Note: the PDK is modified. The flow below ran on IHP SG13G2 with a modified .lib file, in which the cells' delays, pin capacitances and power were randomly rescaled. The results are therefore not those of the original IHP SG13G2. The other PDK files (.lef, .gds, wire RC) are unchanged.

--- config.mk ---
export PLATFORM = ihp-sg13g2
export DESIGN_NAME = vc_sec_arb_mux
export DESIGN_NICKNAME = d
export VERILOG_FILES = /design/src/rtl/vc_sec_pkg.sv /design/src/rtl/vc_RoundRobinArb.sv /design/src/rtl/vc_sec_arb_mux.sv
export SDC_FILE = /design/constraint.sdc
export NUM_CORES = 1
export LEC_CHECK = 0
export BUFFER_PORTS_ARGS = -buffer_cell sg13g2_buf_4
export CORE_ASPECT_RATIO = 0.75
export CORE_UTILIZATION = 45
export DETAILED_ROUTE_END_ITERATION = 8
export GPL_ROUTABILITY_DRIVEN = 0
export LIB_FILES = /design/modified/sg13g2_stdcell_typ_1p20V_25C.lib
export PLACE_DENSITY = 0.78
export SLEW_MARGIN = 25
export SYNTH_ARGS = -nofsm -noshare
export SYNTH_HDL_FRONTEND = slang
export SYNTH_SLANG_ARGS = --single-unit
export TNS_END_PERCENT = 5
--- constraint.sdc ---
create_clock -name clk -period 3 [get_ports clk]
set_clock_uncertainty 0.05 [all_clocks]
set_input_delay 0.15 -clock clk [delete_from_list [all_inputs] [get_ports clk]]
set_output_delay 0.15 -clock clk [all_outputs]
set_load 0.01 [all_outputs]
--- src/rtl/vc_sec_pkg.sv ---
`timescale 1ns/1ps
`default_nettype none
// ============================================================================
// Module : vc_sec_pkg
// Brief  : Shared definitions for the security-domain-aware arbitrating mux:
//          domain tag encodings, output-buffer FSM state encoding and a
//          small wrap helper used by round-robin index arithmetic.
// Ports  : none (package)
// Rev    : 1.0  initial release
// ============================================================================
package vc_sec_pkg;

  localparam logic DOMAIN_L = 1'b0;
  localparam logic DOMAIN_H = 1'b1;

  typedef enum logic [1:0] {
    STATE_EMPTY = 2'd0,
    STATE_FULL  = 2'd1,
    STATE_SCRUB = 2'd2
  } state_t;

  // Folds an index in [0, 2n-2] back into [0, n-1]; avoids a modulo so
  // non-power-of-two channel counts wrap explicitly.
  function automatic int rr_wrap(input int idx, input int n);
    return (idx >= n) ? (idx - n) : idx;
  endfunction

endpackage

`default_nettype wire

--- src/rtl/vc_RoundRobinArb.sv ---
`timescale 1ns/1ps
`default_nettype none
// ============================================================================
// Module : vc_RoundRobinArb
// Brief  : Combinational round-robin arbiter. Scans the request vector
//          starting at ptr and wrapping at p_ninputs; the first set request
//          wins.
// Ports  : req       - request vector, one bit per channel
//          ptr       - highest-priority channel index this cycle
//          grant     - one-hot grant (all zero when no request)
//          grant_idx - encoded index of the granted channel (0 when none)
//          grant_any - at least one request present
// Rev    : 1.0  initial release
// ============================================================================
module vc_RoundRobinArb
  import vc_sec_pkg::*;
#(
  parameter  int p_ninputs   = 4,
  localparam int p_sel_nbits = $clog2(p_ninputs)
) (
  input  logic [p_ninputs-1:0]   req,
  input  logic [p_sel_nbits-1:0] ptr,
  output logic [p_ninputs-1:0]   grant,
  output logic [p_sel_nbits-1:0] grant_idx,
  output logic                   grant_any
);

  always_comb begin
    int w_idx;
    grant     = '0;
    grant_idx = '0;
    grant_any = 1'b0;
    w_idx     = 0;
    for (int k = 0; k < p_ninputs; k++) begin
      w_idx = rr_wrap(int'(ptr) + k, p_ninputs);
      if (!grant_any && req[w_idx]) begin
        grant[w_idx] = 1'b1;
        grant_idx    = p_sel_nbits'(w_idx);
        grant_any    = 1'b1;
      end
    end
  end

endmodule

`default_nettype wire

--- src/rtl/vc_sec_arb_mux.sv ---
`timescale 1ns/1ps
`default_nettype none
// ============================================================================
// Module : vc_sec_arb_mux
// Brief  : N-input round-robin arbitrating mux with a one-entry registered
//          output buffer and val/rdy handshakes. Each message carries a
//          1-bit domain tag; a one-cycle scrub bubble separates output
//          messages of different domains so the output never shows data of
//          one domain in a cycle tagged with another.
// Ports  : clk, reset           - clock, synchronous active-high reset
//          in_val/in_rdy        - per-channel handshake (in_rdy one-hot/zero)
//          in_msg               - channel i at [i*p_nbits +: p_nbits]
//          in_domain            - per-channel domain tag
//          out_val/out_rdy      - downstream handshake
//          out_msg/out_domain   - buffered message and its domain
//          out_grant            - channel that produced out_msg
// Rev    : 1.0  initial release
// ============================================================================
module vc_sec_arb_mux
  import vc_sec_pkg::*;
#(
  parameter  int p_nbits     = 32,
  parameter  int p_ninputs   = 4,
  localparam int p_sel_nbits = $clog2(p_ninputs)
) (
  input  logic                           clk,
  input  logic                           reset,
  input  logic [p_ninputs-1:0]           in_val,
  output logic [p_ninputs-1:0]           in_rdy,
  input  logic [p_ninputs*p_nbits-1:0]   in_msg,
  input  logic [p_ninputs-1:0]           in_domain,
  output logic                           out_val,
  input  logic                           out_rdy,
  output logic [p_nbits-1:0]             out_msg,
  output logic                           out_domain,
  output logic [p_sel_nbits-1:0]         out_grant
);

  state_t                   r_state;
  state_t                   w_state_next;
  logic [p_nbits-1:0]       r_msg;
  logic                     r_domain;
  logic [p_sel_nbits-1:0]   r_grant;
  logic                     r_last_domain;
  logic [p_sel_nbits-1:0]   r_ptr;

  logic [p_ninputs-1:0]     w_grant_oh;
  logic [p_sel_nbits-1:0]   w_gidx;
  logic                     w_any;
  logic                     w_can_accept;
  logic                     w_accept;
  logic                     w_out_fire;
  logic                     w_ref_domain;
  logic                     w_same_domain;
  logic [p_sel_nbits-1:0]   w_ptr_next;
  int                       w_lsb;

  vc_RoundRobinArb #(
    .p_ninputs (p_ninputs)
  ) u_arb (
    .req       (in_val),
    .ptr       (r_ptr),
    .grant     (w_grant_oh),
    .grant_idx (w_gidx),
    .grant_any (w_any)
  );

  assign w_can_accept = (r_state == STATE_EMPTY) ||
                        ((r_state == STATE_FULL) && out_rdy);
  assign w_accept     = w_any && w_can_accept;
  assign in_rdy       = w_can_accept ? w_grant_oh : '0;
  assign w_out_fire   = (r_state == STATE_FULL) && out_rdy;

  // While FULL the incoming message follows the one currently leaving, so
  // its domain is the reference; otherwise the last departed domain is.
  assign w_ref_domain  = (r_state == STATE_FULL) ? r_domain : r_last_domain;
  assign w_same_domain = (in_domain[w_gidx] == w_ref_domain);

  assign w_lsb      = int'(w_gidx) * p_nbits;
  assign w_ptr_next = (int'(w_gidx) == p_ninputs - 1) ? '0 : (w_gidx + 1'b1);

  always_ff @(posedge clk) begin
    if (reset) begin
      r_state <= STATE_EMPTY;
    end else begin
      r_state <= w_state_next;
    end
  end

  always_comb begin
    w_state_next = r_state;
    unique case (r_state)
      STATE_EMPTY: begin
        if (w_accept) begin
          w_state_next = w_same_domain ? STATE_FULL : STATE_SCRUB;
        end
      end
      STATE_FULL: begin
        if (w_accept) begin
          w_state_next = w_same_domain ? STATE_FULL : STATE_SCRUB;
        end else if (out_rdy) begin
          w_state_next = STATE_EMPTY;
        end
      end
      STATE_SCRUB: begin
        w_state_next = STATE_FULL;
      end
      default: begin
        w_state_next = STATE_EMPTY;
      end
    endcase
  end

  always_ff @(posedge clk) begin
    if (reset) begin
      r_msg         <= '0;
      r_domain      <= DOMAIN_L;
      r_grant       <= '0;
      r_last_domain <= DOMAIN_L;
      r_ptr         <= '0;
    end else begin
      if (w_out_fire) begin
        r_last_domain <= r_domain;
      end
      if (w_accept) begin
        r_msg    <= in_msg[w_lsb +: p_nbits];
        r_domain <= in_domain[w_gidx];
        r_grant  <= w_gidx;
        r_ptr    <= w_ptr_next;
      end
    end
  end

  // Buffer contents are masked outside FULL so a scrubbing or empty cycle
  // never exposes the held message.
  assign out_val    = (r_state == STATE_FULL);
  assign out_msg    = out_val ? r_msg    : '0;
  assign out_domain = out_val ? r_domain : r_last_domain;
  assign out_grant  = out_val ? r_grant  : '0;

endmodule

`default_nettype wire

--- ihp-sg13g2_excerpts/config.mk ---
# Excerpt of ihp-sg13g2/config.mk
# A value set with ?= is a default, which the design's own settings replace.
export DONT_USE_CELLS += \
sg13g2_lgcp_1 \
sg13g2_sighold \
sg13g2_slgcp_1 \
sg13g2_dfrbp_2
export IO_PLACER_V ?= Metal2
export IO_PLACER_H ?= Metal3
export MIN_ROUTING_LAYER    ?= Metal2
export MAX_ROUTING_LAYER    ?= Metal5
--- ihp-sg13g2_excerpts/tech.lef ---
# Excerpt of ihp-sg13g2/lef/sg13g2_tech.lef
LAYER Metal1
  TYPE ROUTING ;
  DIRECTION HORIZONTAL ;
  PITCH 0.42 ;
  WIDTH 0.16 ;
END Metal1
LAYER Metal2
  TYPE ROUTING ;
  DIRECTION VERTICAL ;
  PITCH 0.48 ;
  WIDTH 0.20 ;
END Metal2
LAYER Metal3
  TYPE ROUTING ;
  DIRECTION HORIZONTAL ;
  PITCH 0.42 ;
  WIDTH 0.20 ;
END Metal3
LAYER Metal4
  TYPE ROUTING ;
  DIRECTION VERTICAL ;
  PITCH 0.48 ;
  WIDTH 0.20 ;
END Metal4
LAYER Metal5
  TYPE ROUTING ;
  DIRECTION HORIZONTAL ;
  PITCH 0.42 ;
  WIDTH 0.20 ;
END Metal5
# Excerpt of ihp-sg13g2/lef/sg13g2_stdcell.lef
SITE CoreSite
  CLASS CORE ;
  SIZE 0.48 BY 3.78 ;
END CoreSite
--- ihp-sg13g2_excerpts/setRC.tcl ---
# Excerpt of ihp-sg13g2/setRC.tcl
# Resistance in kohm and capacitance in pF, per um of wire. Final timing uses extracted values instead.
set_layer_rc -layer Metal2 -resistance 2.53519E-03 -capacitance 1.69121E-04
set_layer_rc -layer Metal3 -resistance 1.54329E-03 -capacitance 1.82832E-04
set_layer_rc -layer Metal4 -resistance 6.31424E-04 -capacitance 1.66454E-04
set_layer_rc -layer Metal5 -resistance 6.84051E-04 -capacitance 8.57431E-05
set_wire_rc -signal -resistance 2.07259E-03 -capacitance 1.73072E-04
set_wire_rc -clock -resistance 2.48603E-03 -capacitance 1.44812E-04
--- ihp-sg13g2_excerpts/modified/cells.lib ---
/* modified .lib (not the original values) */
/* An excerpt, not the whole library; the values are the modified ones that the flow read. Cells:
   for some kinds of gate, the type with the most total area after synthesis (run 1). Some cells of
   the worst setup path after layout (run 1) are included. Some of that path's arcs have their delay
   table, with only the index points near the path's slews and loads. Where several tables fit an
   arc's edges, the slowest sets its delay; tables that set no delay on this path are left out. The
   other tables are samples, cut to their first index points. Everything else is left out. */
/* /design/modified/sg13g2_stdcell_typ_1p20V_25C.lib (modified) */
library (sg13g2_stdcell_typ_1p20V_25C) {
  delay_model : table_lookup;
  capacitive_load_unit (1,pf);
  leakage_power_unit : "1pW";
  time_unit : "1ns";
  voltage_unit : "1V";
  nom_voltage : 1.2;
  power_lut_template (POWER_7x7ds1) {
    variable_1 : input_transition_time;
    variable_2 : total_output_net_capacitance;
  }
  lu_table_template (TIMING_DELAY_7x7ds1) {
    variable_1 : input_net_transition;
    variable_2 : total_output_net_capacitance;
  }
  power_lut_template (passive_POWER_7x1ds1) {
    variable_1 : input_transition_time;
  }
  cell (sg13g2_a21oi_1) {
    area : 9.072;
    cell_leakage_power : 140.807;
    pin (Y) {
      direction : "output";
      function : "!((A1*A2)+B1)";
      timing () {
        related_pin : "A2";
        timing_sense : negative_unate;
        timing_type : combinational;
        cell_fall (TIMING_DELAY_7x7ds1) {
          index_1 ("0.0186, 0.0966");
          index_2 ("0.001, 0.0234, 0.039");
          values ( \
            "0.0376047, 0.118889, 0.173938", \
            "0.0623717, 0.151001, 0.206507" \
          );
        }
      }
    }
    pin (A1) {
      direction : "input";
      capacitance : 0.00325503;
    }
    pin (A2) {
      direction : "input";
      capacitance : 0.00329345;
    }
    pin (B1) {
      direction : "input";
      capacitance : 0.00310855;
    }
  }
  cell (sg13g2_a22oi_1) {
    area : 10.8486;
    pin (Y) {
      direction : "output";
      function : "!((A1*A2)+(B1*B2))";
      timing () {
        related_pin : "A2";
        timing_sense : negative_unate;
        timing_type : combinational;
        when : "(A1 * B1)";
        cell_rise (TIMING_DELAY_7x7ds1) {
          index_1 ("0.0186, 0.0966, 0.174");
          index_2 ("0.001, 0.0234");
          values ( \
            "0.0527966, 0.165266", \
            "0.078636, 0.194318", \
            "0.0948116, 0.218705" \
          );
        }
      }
    }
    pin (A1) {
      direction : "input";
      capacitance : 0.0033519;
    }
    pin (A2) {
      direction : "input";
      capacitance : 0.00334335;
    }
    pin (B1) {
      direction : "input";
      capacitance : 0.0032809;
    }
    pin (B2) {
      direction : "input";
      capacitance : 0.00325662;
    }
  }
  cell (sg13g2_and2_1) {
    area : 9.072;
    cell_leakage_power : 228.433;
    pin (X) {
      direction : "output";
      function : "(A*B)";
      timing () {
        related_pin : "A";
        timing_sense : positive_unate;
        timing_type : combinational;
        cell_rise (TIMING_DELAY_7x7ds1) {
          index_1 ("0.0186, 0.0966");
          index_2 ("0.001, 0.0234");
          values ( \
            "0.078231, 0.159397", \
            "0.116215, 0.198529" \
          );
        }
      }
      internal_power () {
        related_pin : "B";
        rise_power (POWER_7x7ds1) {
          index_1 ("0.0186, 0.0966, 0.174");
          index_2 ("0.001, 0.0234, 0.039");
          values ( \
            "0.00389368, 0.00409422, 0.00409539", \
            "0.00377083, 0.00395036, 0.00399836", \
            "0.00374846, 0.0038981, 0.00391542" \
          );
        }
      }
    }
    pin (A) {
      direction : "input";
      capacitance : 0.00213575;
    }
    pin (B) {
      direction : "input";
      capacitance : 0.00213034;
    }
  }
  cell (sg13g2_buf_1) {
    area : 7.2576;
    pin (X) {
      direction : "output";
      function : "A";
      timing () {
        related_pin : "A";
        timing_sense : positive_unate;
        timing_type : combinational;
        cell_rise (TIMING_DELAY_7x7ds1) {
          index_1 ("0.0966, 0.174");
          index_2 ("0.039, 0.0648, 0.108");
          values ( \
            "0.16973, 0.232927, 0.338821", \
            "0.188622, 0.251926, 0.357678" \
          );
        }
      }
    }
    pin (A) {
      direction : "input";
      capacitance : 0.00217285;
    }
  }
  cell (sg13g2_buf_2) {
    area : 9.072;
    cell_leakage_power : 314.073;
    pin (X) {
      direction : "output";
      function : "A";
    }
    pin (A) {
      direction : "input";
      capacitance : 0.00251449;
    }
  }
  cell (sg13g2_dfrbpq_1) {
    area : 48.9888;
    cell_leakage_power : 1036.35;
    pin (Q) {
      direction : "output";
      function : "IQ";
      timing () {
        related_pin : "CLK";
        timing_sense : non_unate;
        timing_type : rising_edge;
        cell_fall (TIMING_DELAY_7x7ds1) {
          index_1 ("0.0186, 0.0966");
          index_2 ("0.001, 0.0234");
          values ( \
            "0.154285, 0.209118", \
            "0.191894, 0.246853" \
          );
        }
      }
    }
    pin (CLK) {
      direction : "input";
      capacitance : 0.00310204;
      internal_power () {
        rise_power (passive_POWER_7x1ds1) {
          index_1 ("0.0186, 0.0966, 0.174");
          values ( \
            "0.00905838, 0.00874161, 0.00876326" \
          );
        }
      }
    }
    pin (D) {
      direction : "input";
      capacitance : 0.00158997;
    }
    pin (RESET_B) {
      direction : "input";
      capacitance : 0.00569706;
    }
    ff (IQ,IQN) {
      clear : "RESET_B'";
      clocked_on : "CLK";
      next_state : "D";
    }
  }
  cell (sg13g2_inv_1) {
    area : 5.4432;
    cell_leakage_power : 96.3949;
    pin (Y) {
      direction : "output";
      function : "!(A)";
      timing () {
        related_pin : "A";
        timing_sense : negative_unate;
        timing_type : combinational;
        cell_rise (TIMING_DELAY_7x7ds1) {
          index_1 ("0.0186, 0.0966");
          index_2 ("0.001, 0.0234");
          values ( \
            "0.0197421, 0.081501", \
            "0.0382401, 0.122284" \
          );
        }
      }
    }
    pin (A) {
      direction : "input";
      capacitance : 0.0025807;
    }
  }
  cell (sg13g2_mux2_1) {
    area : 18.144;
    cell_leakage_power : 320.241;
    pin (X) {
      direction : "output";
      function : "(!S*A0)+(S*A1)";
      timing () {
        related_pin : "S";
        timing_sense : negative_unate;
        timing_type : combinational;
        when : "(A0 * !A1)";
        cell_fall (TIMING_DELAY_7x7ds1) {
          index_1 ("0.0966, 0.174");
          index_2 ("0.001, 0.0234");
          values ( \
            "0.184031, 0.254657", \
            "0.206795, 0.277294" \
          );
        }
      }
      internal_power () {
        related_pin : "S";
        rise_power (POWER_7x7ds1) {
          index_1 ("0.0186, 0.0966, 0.174");
          index_2 ("0.001, 0.0234");
          values ( \
            "0.00553683, 0.005769", \
            "0.00548111, 0.00570151", \
            "0.00546208, 0.00563929" \
          );
        }
      }
    }
    pin (A0) {
      direction : "input";
      capacitance : 0.00236347;
    }
    pin (A1) {
      direction : "input";
      capacitance : 0.00245192;
    }
    pin (S) {
      direction : "input";
      capacitance : 0.00429276;
    }
  }
  cell (sg13g2_nand2_1) {
    area : 7.2576;
    cell_leakage_power : 109.682;
    pin (Y) {
      direction : "output";
      function : "!(A*B)";
    }
    pin (A) {
      direction : "input";
      capacitance : 0.00337654;
    }
    pin (B) {
      direction : "input";
      capacitance : 0.0034844;
    }
  }
  cell (sg13g2_nand4_1) {
    area : 10.8864;
    pin (Y) {
      direction : "output";
      function : "!(A*B*C*D)";
      timing () {
        related_pin : "A";
        timing_sense : negative_unate;
        timing_type : combinational;
        cell_fall (TIMING_DELAY_7x7ds1) {
          index_1 ("0.0186, 0.0966");
          index_2 ("0.001, 0.0234");
          values ( \
            "0.0468566, 0.193692", \
            "0.0682927, 0.220991" \
          );
        }
      }
    }
    pin (A) {
      direction : "input";
      capacitance : 0.00335911;
    }
    pin (B) {
      direction : "input";
      capacitance : 0.0035221;
    }
    pin (C) {
      direction : "input";
      capacitance : 0.00354401;
    }
    pin (D) {
      direction : "input";
      capacitance : 0.00350923;
    }
  }
  cell (sg13g2_nor3_1) {
    area : 9.072;
    cell_leakage_power : 120.757;
    pin (Y) {
      direction : "output";
      function : "!(A+B+C)";
      timing () {
        related_pin : "A";
        timing_sense : negative_unate;
        timing_type : combinational;
        cell_rise (TIMING_DELAY_7x7ds1) {
          index_1 ("0.0186, 0.0966");
          index_2 ("0.001, 0.0234, 0.039");
          values ( \
            "0.0591103, 0.212214, 0.317349", \
            "0.0788018, 0.233298, 0.338763" \
          );
        }
      }
    }
    pin (A) {
      direction : "input";
      capacitance : 0.00331208;
    }
    pin (B) {
      direction : "input";
      capacitance : 0.00332449;
    }
    pin (C) {
      direction : "input";
      capacitance : 0.00318864;
    }
  }
  cell (sg13g2_o21ai_1) {
    area : 9.072;
    cell_leakage_power : 248.214;
    pin (Y) {
      direction : "output";
      function : "!((A1+A2)*B1)";
      timing () {
        related_pin : "A1";
        timing_sense : negative_unate;
        timing_type : combinational;
        cell_rise (TIMING_DELAY_7x7ds1) {
          index_1 ("0.0186, 0.0966");
          index_2 ("0.001, 0.0234");
          values ( \
            "0.0728572, 0.243753", \
            "0.10393, 0.279075" \
          );
        }
      }
    }
    pin (A1) {
      direction : "input";
      capacitance : 0.00357384;
    }
    pin (A2) {
      direction : "input";
      capacitance : 0.00354104;
    }
    pin (B1) {
      direction : "input";
      capacitance : 0.00340221;
    }
  }
  cell (sg13g2_or3_1) {
    area : 12.7008;
    cell_leakage_power : 147.527;
    pin (X) {
      direction : "output";
      function : "(A+B+C)";
      timing () {
        related_pin : "A";
        timing_sense : positive_unate;
        timing_type : combinational;
        cell_rise (TIMING_DELAY_7x7ds1) {
          index_1 ("0.0186, 0.0966");
          index_2 ("0.001, 0.0234");
          values ( \
            "0.0438984, 0.089894", \
            "0.0717006, 0.117964" \
          );
        }
      }
    }
    pin (A) {
      direction : "input";
      capacitance : 0.00324279;
    }
    pin (B) {
      direction : "input";
      capacitance : 0.00315954;
    }
    pin (C) {
      direction : "input";
      capacitance : 0.00300385;
    }
  }
  cell (sg13g2_tiehi) {
    area : 7.2576;
    cell_leakage_power : 72.5826;
    pin (L_HI) {
      direction : "output";
      function : "1";
    }
  }
}
Results with the modified .lib:
# After elaboration in Yosys (flattened, before gate mapping)

Cells that the tools add are included.

Bits in registers: 40
Output and inout bits: 40

$add $sub $neg: 8
Order comparisons: 13
Eq/ne operators: 6
Shift-type cells: 1
Muxes and demuxes: 48
Bitwise gates (word level): 3
Reductions and logical operators: 15

Operator list:

| operator              | count |
|---|---|
| $mux 32               | 5 |
| $ge 32x1->1 const B   | 4 |
| $lt 32x4->1 const B   | 4 |
| $shiftx 128x8->32     | 1 |
| $ge 32x4->1 const B   | 3 |
| $sub 32x4->32 const B | 3 |
| $mux 2                | 10 |
| $mux 4                | 5 |
| $mux 1                | 18 |
| $or 4x4->4            | 3 |
| $bmux 1 s2            | 5 |
| $logic_and 1x1->1     | 9 |
| $demux 1 s2           | 4 |
| $add 2x2->3 const B   | 2 |
| $pmux 2 s3            | 1 |
| $eq 2x1->1 const B    | 2 |
| $sub 2x3->4 const B   | 1 |
| $add 2x1->3 const B   | 1 |
| $ge 2x3->1 const B    | 1 |
| $logic_not 1->1       | 3 |
| $lt 2x3->1 const B    | 1 |
| $ne 3x1->1 const B    | 1 |
| $add 2x1->2 const B   | 1 |
| $eq 2x2->1 const B    | 1 |
| 5 further kinds       | 5 |

# Logic depth before layout (Yosys ltp)

Gate-level depths: netlist (run 1).

Depth in word-level cells: 21
Mapped depth: 9
Depth with buffers taken out: 7

# By module

Synthesis (run 1) repeated with hierarchy kept, for this count alone.

Cell total of the unflattened synthesis: 304
Area, all modules: 5227.2 um2

Modules (own cells, without submodules):

| module           | instances | cells each | area each (um2) |
|---|---|---|---|
| vc_sec_arb_mux   | 1         | 274        | 4931.5 |
| vc_RoundRobinArb | 1         | 30         | 295.7 |

# Worst setup path before layout (run 1)

OpenSTA, ideal clock, no wires.

Kind: reg2reg
Start: register r_ptr[1]
End: register r_state[1]
Setup time: 0.123 ns
Arrival time: 1.009 ns
Required time: 2.827 ns
Slack: 1.819 ns
Cell stages (with the launch flop): 9
Path buffers: 2
Clock period less this slack: 1.181 ns
Cells stage by stage: dfrbpq_1 -> buf_8 -> nand2_1 -> a221oi_1 -> nor2_2 -> buf_8 -> o21ai_1 -> mux2_2 -> mux2_1

Word-level cells in the longest chain between the ends: 21
Elaborated cells between the ends (all ways): 52
Those cells by class: 7 x add/sub; 4 x order compare; 3 x eq/ne; 30 x mux; 8 x reduce/logical

Ends and longest elaborated chain:

| element                                                | RTL line              | RTL |
|---|---|---|
| start, declared                                        | vc_sec_arb_mux.sv:45  | `logic [p_sel_nbits-1:0] r_ptr;` |
| start signal, assigned                                 | vc_sec_arb_mux.sv:129 | `r_ptr <= w_ptr_next;` |
| branches (longest 21 deep; another with $sub 32x4->32) | --                    |  |
| end signal, assigned                                   | vc_sec_arb_mux.sv:86  | `r_state <= w_state_next;` |
| end, declared                                          | vc_sec_arb_mux.sv:39  | `state_t r_state;` |

Several ways; the timed one is not identified. The select of a mux whose other input is x is not followed.
A chain may end at the register's enable or synchronous reset.

# Worst setup path in the final report (run 1)

Start: register r_ptr[1]
End: register r_msg[1]

Word-level cells in the longest chain between the ends: 16
Elaborated cells between the ends (all ways): 43
Those cells by class: 7 x add/sub; 4 x order compare; 1 x shift; 24 x mux; 7 x reduce/logical

Ends and longest elaborated chain:

| element                                                | RTL line              | RTL |
|---|---|---|
| branches (longest 16 deep; another with $sub 32x4->32) | --                    |  |
| end signal, assigned                                   | vc_sec_arb_mux.sv:126 | `r_msg <= in_msg[w_lsb +: p_nbits];` |
| end, declared                                          | vc_sec_arb_mux.sv:41  | `logic [p_nbits-1:0] r_msg;` |

Several ways; the timed one is not identified. The select of a mux whose other input is x is not followed.

# The excerpt's cells in the synthesized netlist (run 1)

Instances and area:

| cell                          | count | area (um2) |
|---|---|---|
| dfrbpq_1                      | 40    | 1959.6 |
| mux2_1                        | 77    | 1397.1 |
| and2_1                        | 38    | 344.7 |
| a21oi_1                       | 34    | 308.4 |
| a22oi_1                       | 23    | 249.5 |
| nand2_1                       | 31    | 225.0 |
| nor3_1                        | 12    | 108.9 |
| inv_1                         | 19    | 103.4 |
| buf_2                         | 11    | 99.8 |
| buf_1                         | 13    | 94.3 |
| o21ai_1                       | 6     | 54.4 |
| nand4_1                       | 2     | 21.8 |
| or3_1                         | 1     | 12.7 |
| tiehi                         | 1     | 7.3 |
| types not in the excerpt (13) | 51    | 598.8 |
| all cells                     | 359   | 5585.7 |

# Worst setup path after layout (run 1), arc by arc

Extracted parasitics: loads include the wires, and delays are computed at the effective capacitance, not at the whole load.

Kind: reg2reg
Launch clock arrival: 0.1980 ns

Arc by arc:

| cell     | timing arc | transitions  | wire delay to the input (ns) | slew at the input (ns) | load (pF) | arc delay (ns) | output arrival (ns) |
|---|---|---|---|---|---|---|---|
| dfrbpq_1 | CLK -> Q   | rise -> fall | 0.0000                       | 0.0372                 | 0.0219    | 0.2142         | 0.4122 |
| buf_1    | A -> X     | fall -> fall | 0.0001                       | 0.0747                 | 0.0230    | 0.1156         | 0.5278 |
| inv_1    | A -> Y     | fall -> rise | 0.0003                       | 0.0691                 | 0.0143    | 0.0768         | 0.6050 |
| nand4_1  | A -> Y     | rise -> fall | 0.0001                       | 0.0697                 | 0.0080    | 0.1078         | 0.7128 |
| nand2_1  | A -> Y     | fall -> rise | 0.0000                       | 0.1019                 | 0.0269    | 0.1161         | 0.8290 |
| buf_1    | A -> X     | rise -> rise | 0.0003                       | 0.1038                 | 0.0432    | 0.1812         | 1.0105 |
| buf_1    | A -> X     | rise -> rise | 0.0010                       | 0.1593                 | 0.0467    | 0.2035         | 1.2150 |
| buf_1    | A -> X     | rise -> rise | 0.0007                       | 0.1719                 | 0.0448    | 0.2022         | 1.4179 |
| mux2_1   | S -> X     | rise -> fall | 0.0002                       | 0.1653                 | 0.0043    | 0.2145         | 1.6326 |
| a22oi_1  | A2 -> Y    | fall -> rise | 0.0000                       | 0.0405                 | 0.0068    | 0.0894         | 1.7220 |
| a21oi_1  | A2 -> Y    | rise -> fall | 0.0001                       | 0.0826                 | 0.0047    | 0.0724         | 1.7944 |

Arrival time: 1.7945 ns
Required time: 3.0312 ns
Slack: 1.2367 ns

Results with the modified .lib:
==> results.json, run 1 <==
{
  "p_total_mw": 1.86,
  "r2r_setup_slack_ns": 1.24,
  "viasPerCell": 5.37,
  "stdcell_area_um2": 8500,
  "path_clk_slew_ns": 0.04,
  "clock.fmax_mhz": 567,
  "ff2ff_path_depth": 10,
  "crit_path_end_kind": "flop",
  "drt_wl_total_um": 15500,
  "slew_headroom_pct": 89.3,
  "dieHeight_um": 131,
  "core_area_um2": 12100,
  "hold_buffers": 0,
  "p_per_area_nw_per_um2": 219,
  "cpMaxStageDelayCell": "dfrbpq_1",
  "numCtsBuffers": 9,
  "worstPathMaxFanout": 8,
  "synthesis.area_um2": 5590,
  "synth_cells": 359,
  "critPathMostFrequentCell": "buf_1",
  "antenna_left": 0,
  "area_growth_pct": 52.1,
  "fin_crit_ns": 1.76,
  "period_share_pct": 58.8,
  "yosysWarnings": 1,
  "drt_iter0_markers": 144,
  "vdd_drop_max_mv": 4.73,
  "start_util_pct": 46.1,
  "htreeDepth": 3,
  "post_drt_wl_per_cell_um": 26.3,
  "first_pass_iters": 4,
  "cts_setup_buffers": 0,
  "cp-startpoint": "r_ptr[1]$_SDFFE_PP0P_",
  "grt_pass1_vias": 3454,
  "stdcell_count": 589,
  "crit_buf_inv": 5,
  "grt_max_degree": 9,
  "dp.cells": 580,
  "slew_violations": 0,
  "grt_pass1_wl_um": 23400,
  "wl_metal4_um": 295,
  "timing.setup.tns_ns": 0,
  "insertion_delay_ns": 0.20,
  "path_class": "flop to flop",
  "dieArea_um2": 21500,
  "clockRootBuffer": "buf_4",
  "hold_start": "out_rdy",
  "hold_class": "input port to flop",
  "ioPinCount": 179,
  "synth.distinct_cells": 27,
  "rows": 25,
  "drive_gt1_share_pct": 32.3,
  "cts.repair.resized": 0,
  "cp.required_ns": 3.03,
  "wl_metal3_um": 7450,
  "overflow": 0,
  "antennaDiodeCount": 0,
  "min_path_cells": 3,
  "tightest_slew_ns": 0.268,
  "avgSynthCellArea_um2": 15.6,
  "dr_total_vias": 3165,
  "cp_num_cells": 10,
  "ys_ff_latch": 40,
  "drv_fanout": 0,
  "clk_path_buf_depth": 2,
  "path_cells": "buf_1 > inv_1 > nand4_1 > nand2_1 > buf_1 > buf_1 > buf_1 > mux2_1 > a22oi_1 > a21oi_1",
  "grt_usage_pct": 9.65,
  "post-route-util_pct": 70.2,
  "drv_cap": 0,
  "n_tap_cell": 0,
  "hold_violations": 0,
  "postPlaceCellArea_um2": 8370,
  "setup_viol": 0,
  "clkSinkCount": 40,
  "nets": 730,
  "rr_startpoint": "r_ptr[1]$_SDFFE_PP0P_",
  "rsz0062_at_grt": "false",
  "power.leakage_nw": 426,
  "cpPeakStageDelay_ns": 0.21,
  "dp_hpwl_um": 13400,
  "drc": 0,
  "startpoint_type": "flop",
  "worstPathArrival_ns": 1.79,
  "antenna_found_initial": 0,
  "crit_family": "buffers and inverters",
  "ys_seq_area_share_pct": 35.1,
  "cts_tree": "done",
  "port_buffers": 178,
  "outcome": "complete, no violations",
  "die_w_um": 164,
  "wl_metal2_um": 7770
}
-- report_power, final --
part | switching (mW) | total (mW) | internal (mW)
clock | 0.124 | 0.206 | 0.0815
combinational | 0.478 | 0.832 | 0.354
sequential | 0.0508 | 0.824 | 0.773
total | 0.653 | 1.86 | 1.21
-- metrics by stage --
step	hold WS, ns	setup slack [ns]
final	0.0789	1.24
after floorplan	0.201	1.82
after detailed placement	0.221	1.25
after CTS	0.0759	1.24
after global placement	0.218	1.34
after global routing	0.0704	1.10
-- final cells by class --
type / count / area, µm²
sequential: 40 / 1960
tie: 40 / 290
fill: 572 / 3610
timing repair buffer: 214 / 2840
multi-input combinational: 267 / 3170
clock buffer: 9 / 131
inverter: 19 / 103
-- synth_stat cells --
master,count,share of area [%]
or3_1,1,0.23
and2_1,38,6.2
nand3_1,8,1.3
nand2b_1,6,0.97
a22oi_1,23,4.5
nand4_1,2,0.39
nand2_1,31,4.0
buf_1,13,1.7
nand3b_1,1,0.23
or2_1,1,0.16
and3_1,1,0.23
buf_2,11,1.8
mux2_2,1,0.36
nor2_1,7,0.91
a21oi_1,34,5.5
mux2_1,77,25
inv_1,19,1.9
o21ai_1,6,0.97
a21o_1,10,2.3
nor2b_1,4,0.65
dfrbpq_1,40,35
nor2_2,2,0.39
buf_8,4,1.7
buf_4,4,1.0
nor3_1,12,1.9
tiehi,1,0.13
a221oi_1,2,0.52
-- routing by layer --
layer | global-route usage [%] | share of wire (%) | vias up
Metal5 | 0 | 0 | -
Metal4 | 0.357 | 1.9 | 0
Metal3 | 16.6 | 48 | 54
Metal2 | 22.2 | 50 | 1407
Metal1 | - | - | 1704
-- flip-flops by register name (all words and copies together), names as in the netlist --
register and count:
r_grant 2, r_state 2, r_msg 32, r_domain 1, r_last_domain 1, r_ptr 2
-- worst reg2reg max path: cells and delay by family (launching register included) --
| family | cells | stage delay, ns |
|---|---|---|
| flops | 1 | 0.21 |
| buf+inv | 5 | 0.78 |
| simple gates | 2 | 0.23 |
| mux | 1 | 0.21 |
| compound gates | 2 | 0.16 |
-- worst paths after layout --
kind | end
setup / recovery | r_msg[1]$_SDFFE_PP0P_
hold / removal | r_last_domain$_SDFFE_PP0P_
hold reg to reg | r_msg[29]$_SDFFE_PP0P_
setup reg to reg | r_msg[1]$_SDFFE_PP0P_
-- cell families after synthesis --
group / synth area share (%)
other: 0.130
multiplexers: 25.4
buffers and inverters: 8.06
AO/OA/AOI/OAI: 13.8
AND/OR/NAND/NOR: 17.6
flip-flops: 35.1
-- cell usage in the layout (no fill, tap or decap) --
cell	synthesis	final
dfrbpq_1	40	40
and2_1	38	38
tiehi	1	40
mux2_2	1	1
nand3b_1	1	1
a221oi_1	2	2
or3_1	1	1
buf_1	13	36
a21o_1	10	10
nand4_1	2	2
a22oi_1	23	23
mux2_1	77	77
nand3_1	8	8
o21ai_1	6	6
a21oi_1	34	34
nor2_1	7	7
nand2b_1	6	6
buf_4	4	187
nor2b_1	4	4
inv_1	19	19
or2_1	1	1
nor2_2	2	2
nor3_1	12	12
nand2_1	31	31
and3_1	1	1
No activity file was read; power rests on OpenSTA's default activity.
==> inputs of run 2 (changes only) <==
==> constraint.sdc (replaced) <==
create_clock -name clk -period 1.8 [get_ports clk]
set_clock_uncertainty 0.05 [all_clocks]
set_input_delay 0.09 -clock clk [delete_from_list [all_inputs] [get_ports clk]]
set_output_delay 0.09 -clock clk [all_outputs]
set_load 0.01 [all_outputs]
Results with the modified .lib:
==> run 2 against run 1 <==
Effect of this change:
- non-clock buffer count grew 4
- maximum frequency increased by 15%
- highest routed layer unchanged
- sequential power grew 66%
- total power is 69% higher
==> results.json, run 2 (same netlist as run 1, synthesis figures left out) <==
{
  "outcome": "complete, no violations",
  "numCtsBuffers": 9,
  "hold_start": "out_rdy",
  "largest_register_ffs": 32,
  "start_util_pct": 46.1,
  "rsz0062_at_grt": "false",
  "cpMaxStageDelayCell": "mux2_1",
  "ff2ff_path_depth": 8,
  "path_clk_slew_ns": 0.04,
  "final_cell_mix": "buf_4, mux2_1, dfrbpq_1, tiehi, and2_1",
  "path_cells": "inv_1 > a221oi_1 > nor2_2 > buf_1 > buf_1 > mux2_1 > mux2_1 > a21o_1",
  "clk_path_buf_depth": 2,
  "grt_usage_pct": 9.72,
  "drive_gt1_share_pct": 33.6,
  "nets": 734,
  "clock.fmax_mhz": 652,
  "place_ws_ns": 0.281,
  "worstPathMaxFanout": 7,
  "fin_crit_ns": 1.53,
  "hold_violations": 0,
  "crit_path_end_kind": "flop",
  "grt_max_degree": 9,
  "setup_slack_ns": 0.266,
  "antenna_left": 0,
  "antenna_found_initial": 0,
  "rows": 25,
  "drv_fanout": 0,
  "cp.required_ns": 1.83,
  "first_pass_iters": 5,
  "insertion_delay_ns": 0.19,
  "p_total_mw": 3.14,
  "antennaDiodeCount": 0,
  "tightest_slew_ns": 0.260,
  "regMostFlops": "r_msg",
  "p_per_area_nw_per_um2": 367,
  "overflow": 0,
  "post_drt_wl_per_cell_um": 26.5,
  "port_buffers": 178,
  "hold_ws_ns": 0.0273,
  "core_area_um2": 12100,
  "vdd_drop_max_mv": 4.25,
  "rr_endpoint": "r_msg[3]$_SDFFE_PP0P_",
  "path_class": "flop to flop",
  "drt_iter0_markers": 157,
  "final_common_cell": "buf_4",
  "n_tap_cell": 0,
  "drc": 0,
  "viasPerCell": 5.32,
  "rr_startpoint": "r_ptr[0]$_SDFFE_PP0P_",
  "die_w_um": 164,
  "period_share_pct": 85.2,
  "hold_class": "input port to flop",
  "startpoint_type": "flop",
  "worstPathArrival_ns": 1.57,
  "dp_hpwl_um": 13600,
  "grt_pass1_vias": 3460,
  "cts_tree": "done",
  "cp-startpoint": "r_ptr[0]$_SDFFE_PP0P_",
  "area_growth_pct": 53.2,
  "dieArea_um2": 21500,
  "min_path_cells": 3,
  "ioPinCount": 179,
  "htreeDepth": 3,
  "clkSinkCount": 40,
  "grt_pass1_wl_um": 23700,
  "r2r_setup_slack_ns": 0.27,
  "slew_headroom_pct": 89.6,
  "cpPeakStageDelay_ns": 0.21,
  "drv_cap": 0,
  "power.leakage_nw": 424,
  "dr_total_vias": 3156,
  "min_to": "r_last_domain$_SDFFE_PP0P_",
  "clockRootBuffer": "buf_4",
  "dieHeight_um": 131,
  "timing.setup.tns_ns": 0,
  "slew_violations": 0,
  "drt_wl_total_um": 15700,
  "setup_viol": 0,
  "cts_setup_buffers": 0
}
[run 2: changes by cell type in the layout (fill, tap and decap cells not counted), sizes merged]
cell and change:
buf +3, dlygate4sd3 +1
[run 2: worst max-delay path: cells and delay by family (launching register included)]
family,cells,cell delay (ns)
mux,2,0.34
simple gates,1,0.16
flops,1,0.20
compound gates,2,0.23
buf+inv,3,0.44
[run 2: worst max path at each step]
stage,end
final,r_msg[3]$_SDFFE_PP0P_
after global routing,r_msg[3]$_SDFFE_PP0P_
after detailed placement,r_msg[3]$_SDFFE_PP0P_
after floorplan,r_state[1]$_SDFFE_PP0P_
after global placement,r_msg[1]$_SDFFE_PP0P_
after CTS,r_msg[3]$_SDFFE_PP0P_
[run 2: layout make-up]
cell class / instances / area, µm²
tie cells: 40 / 290
flip-flops and latches: 40 / 1960
repair buffers: 218 / 2900
clock buffers: 9 / 131
inverters: 19 / 103
fillers: 572 / 3550
multi-input cells: 267 / 3170
[run 2: metal layers]
metal / global-route usage, % / wire length (µm)
Metal4: 0 / 166
Metal3: 15.9 / 7260
Metal2: 23.7 / 8280
Metal5: 0 / 0
[run 2: repair_timing]
item                                   in CTS  in global routing
gates resized for setup                     0                  0
hold buffers                                1                  0
endpoints found under the hold margin       2                  0
[run 2: where the power goes]
group	switching, mW	internal (mW)
combinational	0.816	0.609
clock	0.204	0.136
sequential	0.0854	1.29
total	1.11	2.03
[run 2: metrics by stage]
stage,instances,cell area (µm²),util (%)
2_1_floorplan,398,5870,-
3_3_place_gp,583,8410,69.5
3_5_place_dp,583,8410,69.5
4_1_cts,593,8560,70.7
5_1_grt,593,8560,70.7
6_report,593,8560,70.7
==> inputs of run 3 (changes only) <==
--- a/config.mk
+++ b/config.mk
@@ -6,12 +6,14 @@
 export NUM_CORES = 1
 export LEC_CHECK = 0
 export BUFFER_PORTS_ARGS = -buffer_cell sg13g2_buf_4
+export CELL_PAD_IN_SITES_DETAIL_PLACEMENT = 0
+export CELL_PAD_IN_SITES_GLOBAL_PLACEMENT = 1
 export CORE_ASPECT_RATIO = 0.75
-export CORE_UTILIZATION = 45
+export CORE_UTILIZATION = 36
 export DETAILED_ROUTE_END_ITERATION = 8
 export GPL_ROUTABILITY_DRIVEN = 0
 export LIB_FILES = /design/modified/sg13g2_stdcell_typ_1p20V_25C.lib
-export PLACE_DENSITY = 0.78
+export PLACE_DENSITY_LB_ADDON = 0.1
 export SLEW_MARGIN = 25
 export SYNTH_ARGS = -nofsm -noshare
 export SYNTH_HDL_FRONTEND = slang
Results with the modified .lib:
==> run 3 against run 2 <==
Effect of this change:
- total power rose by 5.4%
- global-route usage fell by 1.8 points
- combinational power barely moved
- register-to-register slack improved by 0.06 ns
- critical path depth fell by 1
- largest cell class unchanged
- sequential share of layout area fell by 0.21 points
- highest routed layer unchanged
- non-clock buffer count did not move
- largest power group unchanged
- routed wire length fell by 1.8%
==> results.json, run 3 (same netlist as run 1, synthesis figures left out) <==
{
  "p_per_area_nw_per_um2": 383,
  "cp.required_ns": 1.66,
  "viasPerCell": 5.20,
  "drc": 0,
  "timing.setup.tns_ns": 0,
  "crit_path_end_kind": "output port",
  "grt_pass1_wl_um": 22800,
  "insertion_delay_ns": 0.15,
  "multi_input_area_um2": 3170,
  "cts_setup_buffers": 0,
  "cpPeakStageDelay_ns": 0.32,
  "drt_wl_total_um": 15400,
  "drive_gt1_share_pct": 33.2,
  "dieHeight_um": 143,
  "path_cells": "inv_1 > a221oi_1 > nor2_2 > and2_1 > buf_1 > and2_1 > buf_4",
  "worstPathArrival_ns": 1.47,
  "n_tap_cell": 0,
  "path_clk_slew_ns": 0.02,
  "drv_cap": 0,
  "grt_max_degree": 9,
  "hold_ws_ns": 0.0260,
  "fill_cells": 858,
  "setup_viol": 0,
  "tightest_slew_ns": 0.260,
  "post-route-util_pct": 56.9,
  "cts_tree": "done",
  "slew_headroom_pct": 89.6,
  "seq_area_um2": 1960,
  "clockRootBuffer": "buf_8",
  "antennaDiodeCount": 0,
  "port_buffers": 178,
  "place_ws_ns": 0.346,
  "final_cell_mix": "buf_4, mux2_1, dfrbpq_1, tiehi, and2_1",
  "start_util_pct": 36.8,
  "rsz0062_at_grt": "false",
  "htreeDepth": 3,
  "dr_total_vias": 3084,
  "critPathMostFrequentCell": "and2_1",
  "hold_buffers": 0,
  "ioPinCount": 179,
  "fin_crit_ns": 1.61,
  "first_pass_iters": 4,
  "nets": 734,
  "wl_metal2_um": 8480,
  "crit_buf_inv": 3,
  "clk_path_buf_depth": 2,
  "core_area_um2": 15200,
  "setup_slack_ns": 0.189,
  "overflow": 0,
  "area_growth_pct": 54.6,
  "period_share_pct": 89.5,
  "outcome": "complete, no violations",
  "startpoint_type": "flop",
  "grt_pass1_vias": 3389,
  "die_w_um": 179,
  "hold_violations": 0,
  "wl_metal4_um": 67,
  "antenna_left": 0,
  "vdd_drop_max_mv": 7.84,
  "post_drt_wl_per_cell_um": 26.0,
  "clkSinkCount": 40,
  "antenna_found_initial": 0,
  "largest_register_ffs": 32,
  "clock.fmax_mhz": 621,
  "dp_hpwl_um": 13200,
  "slew_violations": 0,
  "hold_class": "input port to flop",
  "dieArea_um2": 25600,
  "stdcell_count": 593,
  "numCtsBuffers": 9,
  "drt_iter0_markers": 144,
  "worstPathMaxFanout": 8,
  "drv_fanout": 0,
  "wl_metal3_um": 6870,
  "regMostFlops": "r_msg",
  "final_common_cell": "buf_4",
  "rows": 28,
  "power.leakage_nw": 649,
  "cpMaxStageDelayCell": "and2_1",
  "cts.repair.resized": 0,
  "dp.cells": 584,
  "crit_family": "simple AND/OR/NAND/NOR gates",
  "path_class": "flop to output port",
  "grt_usage_pct": 7.88
}
## run 3: layer usage
layer | vias to the layer above | track usage (%) | part of all wire [%]
Metal5 | - | 0 | 0
Metal2 | 1351 | 19.1 | 55
Metal1 | 1712 | - | -
Metal4 | 0 | 0 | 0.43
Metal3 | 21 | 13.1 | 45
## run 3: path summary, 6_finish.rpt
path	from	endpoint	slack [ns]	cells after the start
setup / recovery	r_ptr[0]$_SDFFE_PP0P_	in_rdy[3]	0.19	7
hold / removal	reset	r_msg[10]$_SDFFE_PP0P_	0.03	2
setup reg to reg	r_ptr[0]$_SDFFE_PP0P_	r_msg[12]$_SDFFE_PP0P_	0.33	7
hold reg to reg	r_msg[2]$_SDFFE_PP0P_	r_msg[2]$_SDFFE_PP0P_	0.23	2
## run 3: cell type report
cell class	instances	share of cell area, %
sequential	40	22.7
clock buffer	9	2.46
tie	40	3.36
multi-input combinational	267	36.7
timing repair buffer	218	33.6
inverter	19	1.20
## run 3: where the power goes
| part | internal [mW] | switching (mW) | total, mW |
|---|---|---|---|
| Clock | 0.272 | 0.244 | 0.516 |
| Sequential | 1.29 | 0.0874 | 1.38 |
| Combinational | 0.612 | 0.800 | 1.41 |
## run 3: metrics by stage
stage | instance area, µm² | total power, mW
floorplan | 5870 | 2.26
finish | 8640 | 3.31
global placement | 8420 | 2.80
CTS | 8640 | 3.35
global route | 8640 | 3.55
detailed placement | 8420 | 2.82
